<file path="src/rtl/branch_resolve_pkg.sv">
// Shared definitions for the branch resolution stage: RV32I branch funct3
// codes and the condition-evaluation function used by branch_cond_eval.
package branch_resolve_pkg;

   typedef enum logic [2:0] {
      F3_BEQ  = 3'b000,
      F3_BNE  = 3'b001,
      F3_RSV2 = 3'b010,
      F3_RSV3 = 3'b011,
      F3_BLT  = 3'b100,
      F3_BGE  = 3'b101,
      F3_BLTU = 3'b110,
      F3_BGEU = 3'b111
   } funct3_e;

   typedef struct packed {
      logic taken;
      logic illegal;
   } cond_res_t;

   // The width-dependent comparisons are done by the caller, so the package
   // stays independent of XLEN; this only selects among them by funct3.
   function automatic cond_res_t evalCond(input logic [2:0] funct3,
                                          input logic       eq,
                                          input logic       ltS,
                                          input logic       ltU);
      cond_res_t r;
      r = '0;
      case (funct3_e'(funct3))
         F3_BEQ:  r.taken = eq;
         F3_BNE:  r.taken = !eq;
         F3_BLT:  r.taken = ltS;
         F3_BGE:  r.taken = !ltS;
         F3_BLTU: r.taken = ltU;
         F3_BGEU: r.taken = !ltU;
         default: r.illegal = 1'b1;
      endcase
      return r;
   endfunction

endpackage

</file>
<file path="src/rtl/branch_resolve_cond.sv">
// Combinational branch condition evaluator: compares the two operands at
// XLEN width and maps funct3 to a taken/illegal decision.
module branch_cond_eval
   import branch_resolve_pkg::*;
#(
   parameter int unsigned XLEN = 32
) (
   input  logic [2:0]      funct3,
   input  logic [XLEN-1:0] rs1,
   input  logic [XLEN-1:0] rs2,
   output logic            taken,
   output logic            illegal
);

   logic      eq;
   logic      ltS;
   logic      ltU;
   cond_res_t res;

   // Operand comparisons and condition selection
   always_comb begin
      eq      = (rs1 == rs2);
      ltU     = (rs1 < rs2);
      ltS     = ($signed(rs1) < $signed(rs2));
      res     = evalCond(funct3, eq, ltS, ltU);
      taken   = res.taken;
      illegal = res.illegal;
   end

endmodule

</file>
<file path="src/rtl/branch_resolve.sv">
// Branch resolution stage with a one-entry valid/ready output register.
// Optional performance counters are enabled by defining BRANCH_RESOLVE_PERF_EN;
// without it cnt_branches / cnt_mispredicts are tied to zero.
module branch_resolve
   import branch_resolve_pkg::*;
#(
   parameter int unsigned XLEN  = 32,
   parameter int unsigned CNT_W = 32
) (
   input  logic             clk,
   input  logic             rst,
   input  logic             flush,
   input  logic             in_valid,
   output logic             in_ready,
   input  logic [2:0]       in_funct3,
   input  logic [XLEN-1:0]  in_rs1,
   input  logic [XLEN-1:0]  in_rs2,
   input  logic [XLEN-1:0]  in_pc,
   input  logic [XLEN-1:0]  in_imm,
   input  logic             in_pred_taken,
   output logic             out_valid,
   input  logic             out_ready,
   output logic             out_taken,
   output logic [XLEN-1:0]  out_redirect_pc,
   output logic             out_mispredict,
   output logic             out_illegal,
   output logic             out_misalign,
   output logic [CNT_W-1:0] cnt_branches,
   output logic [CNT_W-1:0] cnt_mispredicts
);

   logic            condTaken;
   logic            condIllegal;
   logic            accept;
   logic [XLEN-1:0] target;
   logic [XLEN-1:0] fallThrough;
   logic [XLEN-1:0] nextRedirect;
   logic            nextMispredict;
   logic            nextMisalign;

   branch_cond_eval #(
      .XLEN (XLEN)
   ) uCond (
      .funct3  (in_funct3),
      .rs1     (in_rs1),
      .rs2     (in_rs2),
      .taken   (condTaken),
      .illegal (condIllegal)
   );

   assign in_ready = !out_valid || out_ready;
   assign accept   = in_valid && in_ready && !flush;

   // Next-PC, misprediction and alignment results for the incoming branch
   always_comb begin
      target         = in_pc + in_imm;
      fallThrough    = in_pc + XLEN'(4);
      nextRedirect   = condTaken ? target : fallThrough;
      nextMispredict = !condIllegal && (condTaken ^ in_pred_taken);
      nextMisalign   = condTaken && (target[1:0] != 2'b00);
   end

   // Output register: load on accept, drop on drain or flush, hold otherwise
   always_ff @(posedge clk) begin
      if (rst) begin
         out_valid       <= 1'b0;
         out_taken       <= 1'b0;
         out_redirect_pc <= '0;
         out_mispredict  <= 1'b0;
         out_illegal     <= 1'b0;
         out_misalign    <= 1'b0;
      end else if (flush) begin
         out_valid <= 1'b0;
      end else if (accept) begin
         out_valid       <= 1'b1;
         out_taken       <= condTaken;
         out_redirect_pc <= nextRedirect;
         out_mispredict  <= nextMispredict;
         out_illegal     <= condIllegal;
         out_misalign    <= nextMisalign;
      end else if (out_ready) begin
         out_valid <= 1'b0;
      end
   end

`ifdef BRANCH_RESOLVE_PERF_EN
   logic countHs;

   assign countHs = out_valid && out_ready && !flush && !out_illegal;

   // Saturating counters of resolved legal branches and mispredictions
   always_ff @(posedge clk) begin
      if (rst) begin
         cnt_branches    <= '0;
         cnt_mispredicts <= '0;
      end else if (countHs) begin
         if (cnt_branches != '1) begin
            cnt_branches <= cnt_branches + CNT_W'(1);
         end
         if (out_mispredict && (cnt_mispredicts != '1)) begin
            cnt_mispredicts <= cnt_mispredicts + CNT_W'(1);
         end
      end
   end
`else
   assign cnt_branches    = '0;
   assign cnt_mispredicts = '0;
`endif

endmodule

</file>
<file path="config.mk">
export PLATFORM = asap7
export DESIGN_NAME = branch_resolve
export DESIGN_NICKNAME = d
export VERILOG_FILES = /design/src/rtl/branch_resolve_pkg.sv /design/src/rtl/branch_resolve_cond.sv /design/src/rtl/branch_resolve.sv
export SDC_FILE = /design/constraint.sdc
export NUM_CORES = 1
export LEC_CHECK = 0
export ABC_CLOCK_PERIOD_IN_PS = 1281
export BUFFER_PORTS_ARGS = -buffer_cell BUFx2_ASAP7_75t_R
export CORE_MARGIN = 1
export CORE_UTILIZATION = 59
export CORNER = WC
export CTS_BUF_LIST = BUFx8_ASAP7_75t_R
export DETAILED_ROUTE_END_ITERATION = 12
export GPL_TIMING_DRIVEN = 0
export PLACE_DENSITY = 0.89
export SKIP_LAST_GASP = 1
export SYNTH_ARGS = -nofsm -noshare
export SYNTH_HDL_FRONTEND = slang
export SYNTH_HIERARCHICAL = 1
export SYNTH_MINIMUM_KEEP_SIZE = 0
export SYNTH_SLANG_ARGS = --single-unit
</file>
<file path="constraint.sdc">
# times in ps, capacitances in fF
create_clock -name clk -period 1281 [get_ports clk]
set_clock_uncertainty 5 [all_clocks]
set_input_delay 64.05 -clock clk [delete_from_list [all_inputs] [get_ports clk]]
set_output_delay 64.05 -clock clk [all_outputs]
set_load 5 [all_outputs]
</file>
==> results of run 1 <==
[worst min-delay path, delay by kind of cell]
family	cells	cell delay [ps]
AOI/OAI and AO/OA	1	13
xor gates and xnor gates	1	38
buffers and inverters	1	29
[per-stage QoR]
stage | instance area (µm²) | instances | power, mW
2_1_floorplan | 103 | 993 | 0.100
4_1_cts | 118 | 1251 | 0.141
5_1_grt | 118 | 1251 | 0.145
6_report | 118 | 1251 | 0.141
3_5_place_dp | 117 | 1243 | 0.117
3_3_place_gp | 117 | 1243 | 0.116
[worst max path at each step]
stage	cells after the start	start	to	slack, ps
5_1_grt	16	in_rs2[30]	out_redirect_pc[13]$_SDFFE_PP0P_	467
2_1_floorplan	15	in_rs1[28]	out_redirect_pc[13]$_SDFFE_PP0P_	522
3_3_place_gp	16	in_rs2[30]	out_redirect_pc[13]$_SDFFE_PP0P_	423
6_report	16	in_rs2[30]	out_redirect_pc[13]$_SDFFE_PP0P_	491
3_5_place_dp	16	in_rs2[30]	out_redirect_pc[13]$_SDFFE_PP0P_	417
4_1_cts	16	in_rs2[30]	out_redirect_pc[13]$_SDFFE_PP0P_	492
[layer usage]
layer,routed length (µm),vias to the layer above,global-route usage [%]
M7,0,-,0
M6,0,0,0
M5,159,2,5.16
M4,335,143,5.24
M3,1080,601,24.2
M2,729,4455,23.9
M1,-,3516,-
[cell usage in the layout, fill, tap and decap left out, types with 3 or more instances in the layout]
| cell | n |
|---|---|
| XNOR2x2 | 33 |
| AO32x1 | 4 |
| OAI21x1 | 5 |
| OA211x2 | 31 |
| OR2x2 | 26 |
| MAJx2 | 38 |
| BUFx2 | 267 |
| NAND3x1 | 5 |
| BUFx3 | 9 |
| OA21x2 | 21 |
| AO221x1 | 21 |
| NAND2x1 | 34 |
| OR4x1 | 4 |
| AND2x2 | 86 |
| AND3x1 | 53 |
| AOI22x1 | 3 |
| AND4x1 | 28 |
| DFFHQNx1 | 37 |
| BUFx8 | 7 |
| AO31x2 | 3 |
| OR3x1 | 31 |
| AND5x1 | 11 |
| AO21x1 | 89 |
| TIELOx1 | 64 |
| AOI21x1 | 7 |
| NOR2x1 | 18 |
| AO22x1 | 7 |
| AOI211x1 | 4 |
| XOR2x2 | 66 |
| XNOR2x1 | 7 |
| NOR3x1 | 7 |
| INVx1 | 102 |
| INVx2 | 3 |
| AO21x2 | 3 |
[power by group through the flow]
stage	clock network [mW]	registers (mW)	logic (mW)
final	0.0240	0.0311	0.0860
after global routing	0.0248	0.0312	0.0895
after CTS	0.0239	0.0311	0.0855
after detailed placement	0	0.0319	0.0854
after global placement	0	0.0319	0.0846
after floorplan	0	0.0317	0.0684
[kinds of logic after synthesis]
logic type / Yosys count / synth area share (%)
xor+xnor: 106 / 17.1
buf+inv: 228 / 14.0
other cells: 1 / 0.0438
flops: 37 / 10.8
simple gates: 306 / 28.6
compound gates: 213 / 24.3
fa+ha+maj: 39 / 5.20
[sequential cells by signal, indices dropped and copies added, names as in the netlist]
signal	cells
out_taken	1
out_valid	1
out_illegal	1
out_mispredict	1
out_redirect_pc	32
out_misalign	1
[final cells by class]
class	count	share of cell area (%)
clock inverter	1	0.0494
tie	64	2.37
buffer	124	7.97
timing repair buffer	156	9.64
inverter	104	3.88
clock buffer	7	1.04
multi-input combinational	664	63.6
sequential	37	9.14
tap	94	2.32
==> impl_results.md, run 1 <==
- Status: finished, final reports clean
- Synth Cell Area: 99.8 µm²
- Comb pwr share: 61.0%
- Root buf cell: BUFx8
- Worst Hold End: out_redirect_pc[12]$_SDFFE_PP0P_
- WL final: 2300 µm
- Pint: 86.8 µW
- Synth area leader: DFFHQNx1
- IO Port Bufs: 156
- Worst Path Arrival: 831 ps
- GRT Overall Usage: 12.0%
- Final slew viol count: 0
- CTS tree: built
- Hold depth: 3
- DP Wirelength: 2000 µm
- Leak pwr: 1440 nW
- Clock power share: 17.0%
- Min cycle time layout: 790 ps
- Vias: 8717
- Hold_buf cts: 0
- Sw Pwr: 52.8 µW
- Yosys cell types: 48
- CP Capture Type: flop
- Post-synth top area share: 10.8%
- Synthesized area per cell: 0.107 µm²
- First-pass GRT wire length: 3610 µm
- Async SR Flop Fraction: 0%
- Global placer's final weighted congestion: 0.579
- Final hold vios: 0
- TritonCTS Buffers: 5
- # clock sinks: 37
- CP cell instances: BUFx2 -> XNOR2x1 -> OA211x2 -> AND5x1 -> AND3x1 -> AND3x1 -> XNOR2x2 -> AND3x1 -> OR4x2 -> INVx1 -> BUFx2 -> BUFx2 -> AND3x1 -> AO21x1 -> XNOR2x2 -> AOI21x1
- Critical R2R Capture: out_redirect_pc[0]$_SDFFE_PP0P_
- Hold Path Class: in2reg
- Share of layout cells above drive strength 1: 52.8%
- R2R depth: 8
- Slew @ Worst Pin: 107 ps
- Overflow after GRT: 0
- Worst-Skew Late Latency: 68 ps
- Hold_sp: in_pc[12]
- Startpoint Class: input port
- Vias in the first global route: 8264
- Part of the Yosys area used for sequential elements: 10.8%
- Max-Cap Viols: 0
- Largest net degree at the start of global routing: 12
- Final net count: 1294
- Post-Synthesis Cells: 930
- Die area: 225 µm²
- Die Span X: 15.0 µm
- Sequential fraction of design power: 22.0%
- Final setup TNS: 0 ps
- Initial Util: 60.7%
- Number of H-tree levels: 2
- Clock transition at path regs: 23 ps
- Peak VDD IR: 0.529 mV
- Final Cycle Share: 61.7%
- Maximum buffer depth of the clock tree: 2
- Post_cts resized: 0
- Reg2reg start: out_valid$_SDFFE_PP0P_
- Seq. cell area: 10.8 µm²
- Crit-path most repeated cell: AND3x1
- Critical Path RT: 1322 ps
- Worst Setup Slack post-DPL: 417 ps
- Setup-failing EPs final: 0
- Post-CTS setup buffer count: 0
- Slowest CP cell: AND5x1
- Worst-path fanout max: 10
- Main area contributors after synthesis: DFFHQNx1 11%, XOR2x2 11%, BUFx2 8.1%
- Core region area: 164 µm²
- WL per Instance: 1.84 µm
- Setup CP Type: in2reg
- Fill cells: 939
- FF+latch count, synth: 37
- Main synth FF type: DFFHQNx1
- Drt pass-1 iters: 4
- Pwr Density: 1200 nW/µm²
- CP peak stage delay: 75 ps
- Top cell family by delay on the critical path: simple AND/OR/NAND/NOR gates
- Rel. slew slack: 66.5%
- Area of combinational cells with multiple inputs: 75.0 µm²
- Crit path buf inv count: 4
- IO Pins: 239
- Net Sw Frac: 37.4%
- Synth cell count leaders: 111 x BUFx2, 102 x INVx1, 89 x AO21x1, 86 x AND2x2, 66 x XOR2x2
- Cell with the most instances after synthesis: BUFx2
- Final hold slack: 52.6 ps
- Synth warnings: 33
- DR vias/cell: 6.97
- Diodes inserted: 0
- Area delta synth->final: 18.2%
- Num rows: 47
- Die Ht: 15.0 µm
- DRT iter0 DRCs: 175
- F_max: 1270 MHz
- RSZ-0062 raised after global routing: false
- Final core area utilization: 71.7%
- FF-to-FF setup slack: 822 ps
- DRC violations left: 0
- Routed Antenna Nets: 0
- Final WS setup: 491 ps
Power figures use the tool's default switching activity.
==> inputs of run 2 (changes only) <==
--- a/config.mk
+++ b/config.mk
@@ -5,15 +5,15 @@
 export SDC_FILE = /design/constraint.sdc
 export NUM_CORES = 1
 export LEC_CHECK = 0
-export ABC_CLOCK_PERIOD_IN_PS = 1281
+export ABC_CLOCK_PERIOD_IN_PS = 760
 export BUFFER_PORTS_ARGS = -buffer_cell BUFx2_ASAP7_75t_R
 export CORE_MARGIN = 1
-export CORE_UTILIZATION = 59
+export CORE_UTILIZATION = 55
 export CORNER = WC
 export CTS_BUF_LIST = BUFx8_ASAP7_75t_R
 export DETAILED_ROUTE_END_ITERATION = 12
 export GPL_TIMING_DRIVEN = 0
-export PLACE_DENSITY = 0.89
+export PLACE_DENSITY = 0.84
 export SKIP_LAST_GASP = 1
 export SYNTH_ARGS = -nofsm -noshare
 export SYNTH_HDL_FRONTEND = slang
==> constraint.sdc (replaced) <==
# times in ps, capacitances in fF
create_clock -name clk -period 760 [get_ports clk]
set_clock_uncertainty 5 [all_clocks]
set_input_delay 38 -clock clk [delete_from_list [all_inputs] [get_ports clk]]
set_output_delay 38 -clock clk [all_outputs]
set_load 5 [all_outputs]
==> run 2 against run 1 <==
Compared with the run above:
- register-to-register slack worse by 520 ps
- non-clock buffer count unchanged
- combinational power up 67%
- power up 64%
- wire length down 2.2%
- clock-buffer cell count down 2
- design area about the same
- sequential cell count unchanged
- cell count up 0.32%
- clock power up 46%
- first-iteration DRC count up 13%
- setup slack worse by 470 ps
- largest cell class unchanged
==> impl_results.md, run 2 (synthesis results as in run 1) <==
- Status: finished, final reports clean (unchanged)
- DR vias/cell: 6.85 (was 6.97)
- Final WS setup: 20.4 ps (was 491 ps)
- Global placer's final weighted congestion: 0.578 (was 0.579)
- Routed Antenna Nets: 0 (unchanged)
- Slew @ Worst Pin: 93.2 ps (was 107 ps)
- DRC violations left: 0 (unchanged)
- IO Pins: 239 (unchanged)
- Die area: 239 µm² (was 225 µm²)
- TritonCTS Buffers: 5 (unchanged)
- Setup-failing EPs final: 0 (unchanged)
- Root buf cell: BUFx8 (unchanged)
- Leak pwr: 1440 nW (about the same)
- DP Wirelength: 1980 µm (was 2000 µm)
- Final core area utilization: 66.3% (was 71.7%)
- Hold depth: 3 (unchanged)
- Post-CTS setup buffer count: 0 (unchanged)
- Area delta synth->final: 18.1% (was 18.2%)
- First-pass GRT wire length: 3580 µm (was 3610 µm)
- Largest net degree at the start of global routing: 13 (was 12)
- Power, Total: 231 µW (was 141 µW)
- FF-to-FF setup slack: 300 ps (was 822 ps)
- Cells after DPL: 1247 (was 1243)
- Rel. slew slack: 70.9% (was 66.5%)
- Finished Cell Area: 118 µm² (about the same)
- DRT M2 WL: 754 µm (was 729 µm)
- Most frequent cells in the layout: 264 x BUFx2, 102 x INVx1, 89 x AO21x1 (was 267 x BUFx2, 102 x INVx1, 89 x AO21x1)
- M4 Wirelength: 308 µm (was 335 µm)
- Worst Setup Slack post-DPL: -74.9 ps (was 417 ps)
- Final slew viol count: 0 (unchanged)
- Hold Path Class: in2reg (unchanged)
- # clock sinks: 37 (unchanged)
- Largest Register: out_redirect_pc (unchanged)
- Pwr Density: 1960 nW/µm² (was 1200 nW/µm²)
- Placed cell area: 117 µm² (about the same)
- WL final: 2250 µm (was 2300 µm)
- Overflow after GRT: 0 (unchanged)
- Die Span X: 15.5 µm (was 15.0 µm)
- GRT Overall Usage: 11.1% (was 12.0%)
- Worst-Skew Late Latency: 69 ps (was 68 ps)
- Critical Path RT: 819 ps (was 1322 ps)
- Worst-path fanout max: 10 (unchanged)
- Final net count: 1294 (unchanged)
- Hold_buf cts: 0 (unchanged)
- Clock transition at path regs: 24 ps (was 23 ps)
- Share of layout cells above drive strength 1: 52.8% (unchanged)
- Drt pass-1 iters: 4 (unchanged)
- Startpoint Class: input port (unchanged)
- R2R depth: 8 (unchanged)
- Setup CP Type: in2reg (unchanged)
- Diodes inserted: 0 (unchanged)
- Peak VDD IR: 0.933 mV (was 0.529 mV)
- F_max: 1350 MHz
- Commonest non-fill, non-tap cell in the layout: BUFx2 (unchanged)
- Vias in the first global route: 7970 (was 8264)
- Number of H-tree levels: 2 (unchanged)
- Vias: 8602 (was 8717)
- Initial Util: 56.1% (was 60.7%)
- Worst Path Arrival: 798 ps (was 831 ps)
- Core region area: 178 µm² (was 164 µm²)
- CTS tree: built (unchanged)
- Finished Layout Cells: 1255 (was 1251)
- Final hold vios: 0 (unchanged)
- CP Capture Type: flop (unchanged)
- Num rows: 49 (was 47)
- Max-Cap Viols: 0 (unchanged)
- DRT iter0 DRCs: 197 (was 175)
- Die Ht: 15.5 µm (was 15.0 µm)
- Routed length on M3: 1020 µm (was 1080 µm)
- Maximum buffer depth of the clock tree: 2 (unchanged)
- Min cycle time layout: 740 ps
- RSZ-0062 raised after global routing: false (unchanged)
- IO Port Bufs: 156 (unchanged)
- Max reg flops: 32 (unchanged)
- WL per Instance: 1.79 µm (was 1.84 µm)
- Final Cycle Share: 97.3%
-- run 2: power breakdown --
part           internal [mW]  switching (mW)  leakage (nW)
logic                 0.0716          0.0710          1320
clock network         0.0186          0.0165          19.3
registers             0.0503         0.00177           100
-- run 2: worst paths after layout --
| check | endpoint | from |
|---|---|---|
| worst min register to register | out_redirect_pc[26]$_SDFFE_PP0P_ | out_redirect_pc[26]$_SDFFE_PP0P_ |
| worst max-delay path | out_redirect_pc[18]$_SDFFE_PP0P_ | in_rs2[30] |
| worst min-delay path | out_redirect_pc[5]$_SDFFE_PP0P_ | in_pc[5] |
| worst max register to register | out_redirect_pc[0]$_SDFFE_PP0P_ | out_valid$_SDFFE_PP0P_ |
-- run 2: timing repair --
item | CTS | global route
endpoints found under the setup margin | 0 | 8
endpoints found under the hold margin | 0 | 0
resized for setup | 0 | 3
-- run 2: routing by layer --
layer  share of wire (%)  global-route usage [%]
M2                    34                    23.4
M3                    45                    21.6
M4                    14                    4.47
M5                   7.2                    5.12
M6                     0                       0
M7                     0                       0
-- run 2: final cells by class --
cell class,instances,area (µm²)
multi-input combinational,664,75.0
fill,1080,59.9
timing repair buffer,156,11.4
sequential,37,10.8
buffer,124,9.45
inverter,104,4.58
tap,98,2.86
tie,64,2.80
clock buffer,5,0.875
clock inverter,3,0.204
-- run 2: through the flow --
step                      TNS [ps]  hold slack, ps
after floorplan                  0            58.5
after global placement       -1400            84.9
after detailed placement     -1426            86.3
after CTS                        0            23.3
after global routing             0            25.7
final                            0            24.9
-- run 2: critical path, stage by stage --
cell and delay [ps]:
BUFx2 33, XNOR2x1 39, OA211x2 55, AND5x1 75
AND3x1 62, AND3x1 47, XNOR2x2 54, AND3x1 25
OR4x2 73, BUFx2 58, BUFx3 55, BUFx2 55
AO21x1 43, OA211x2 53, BUFx2 30
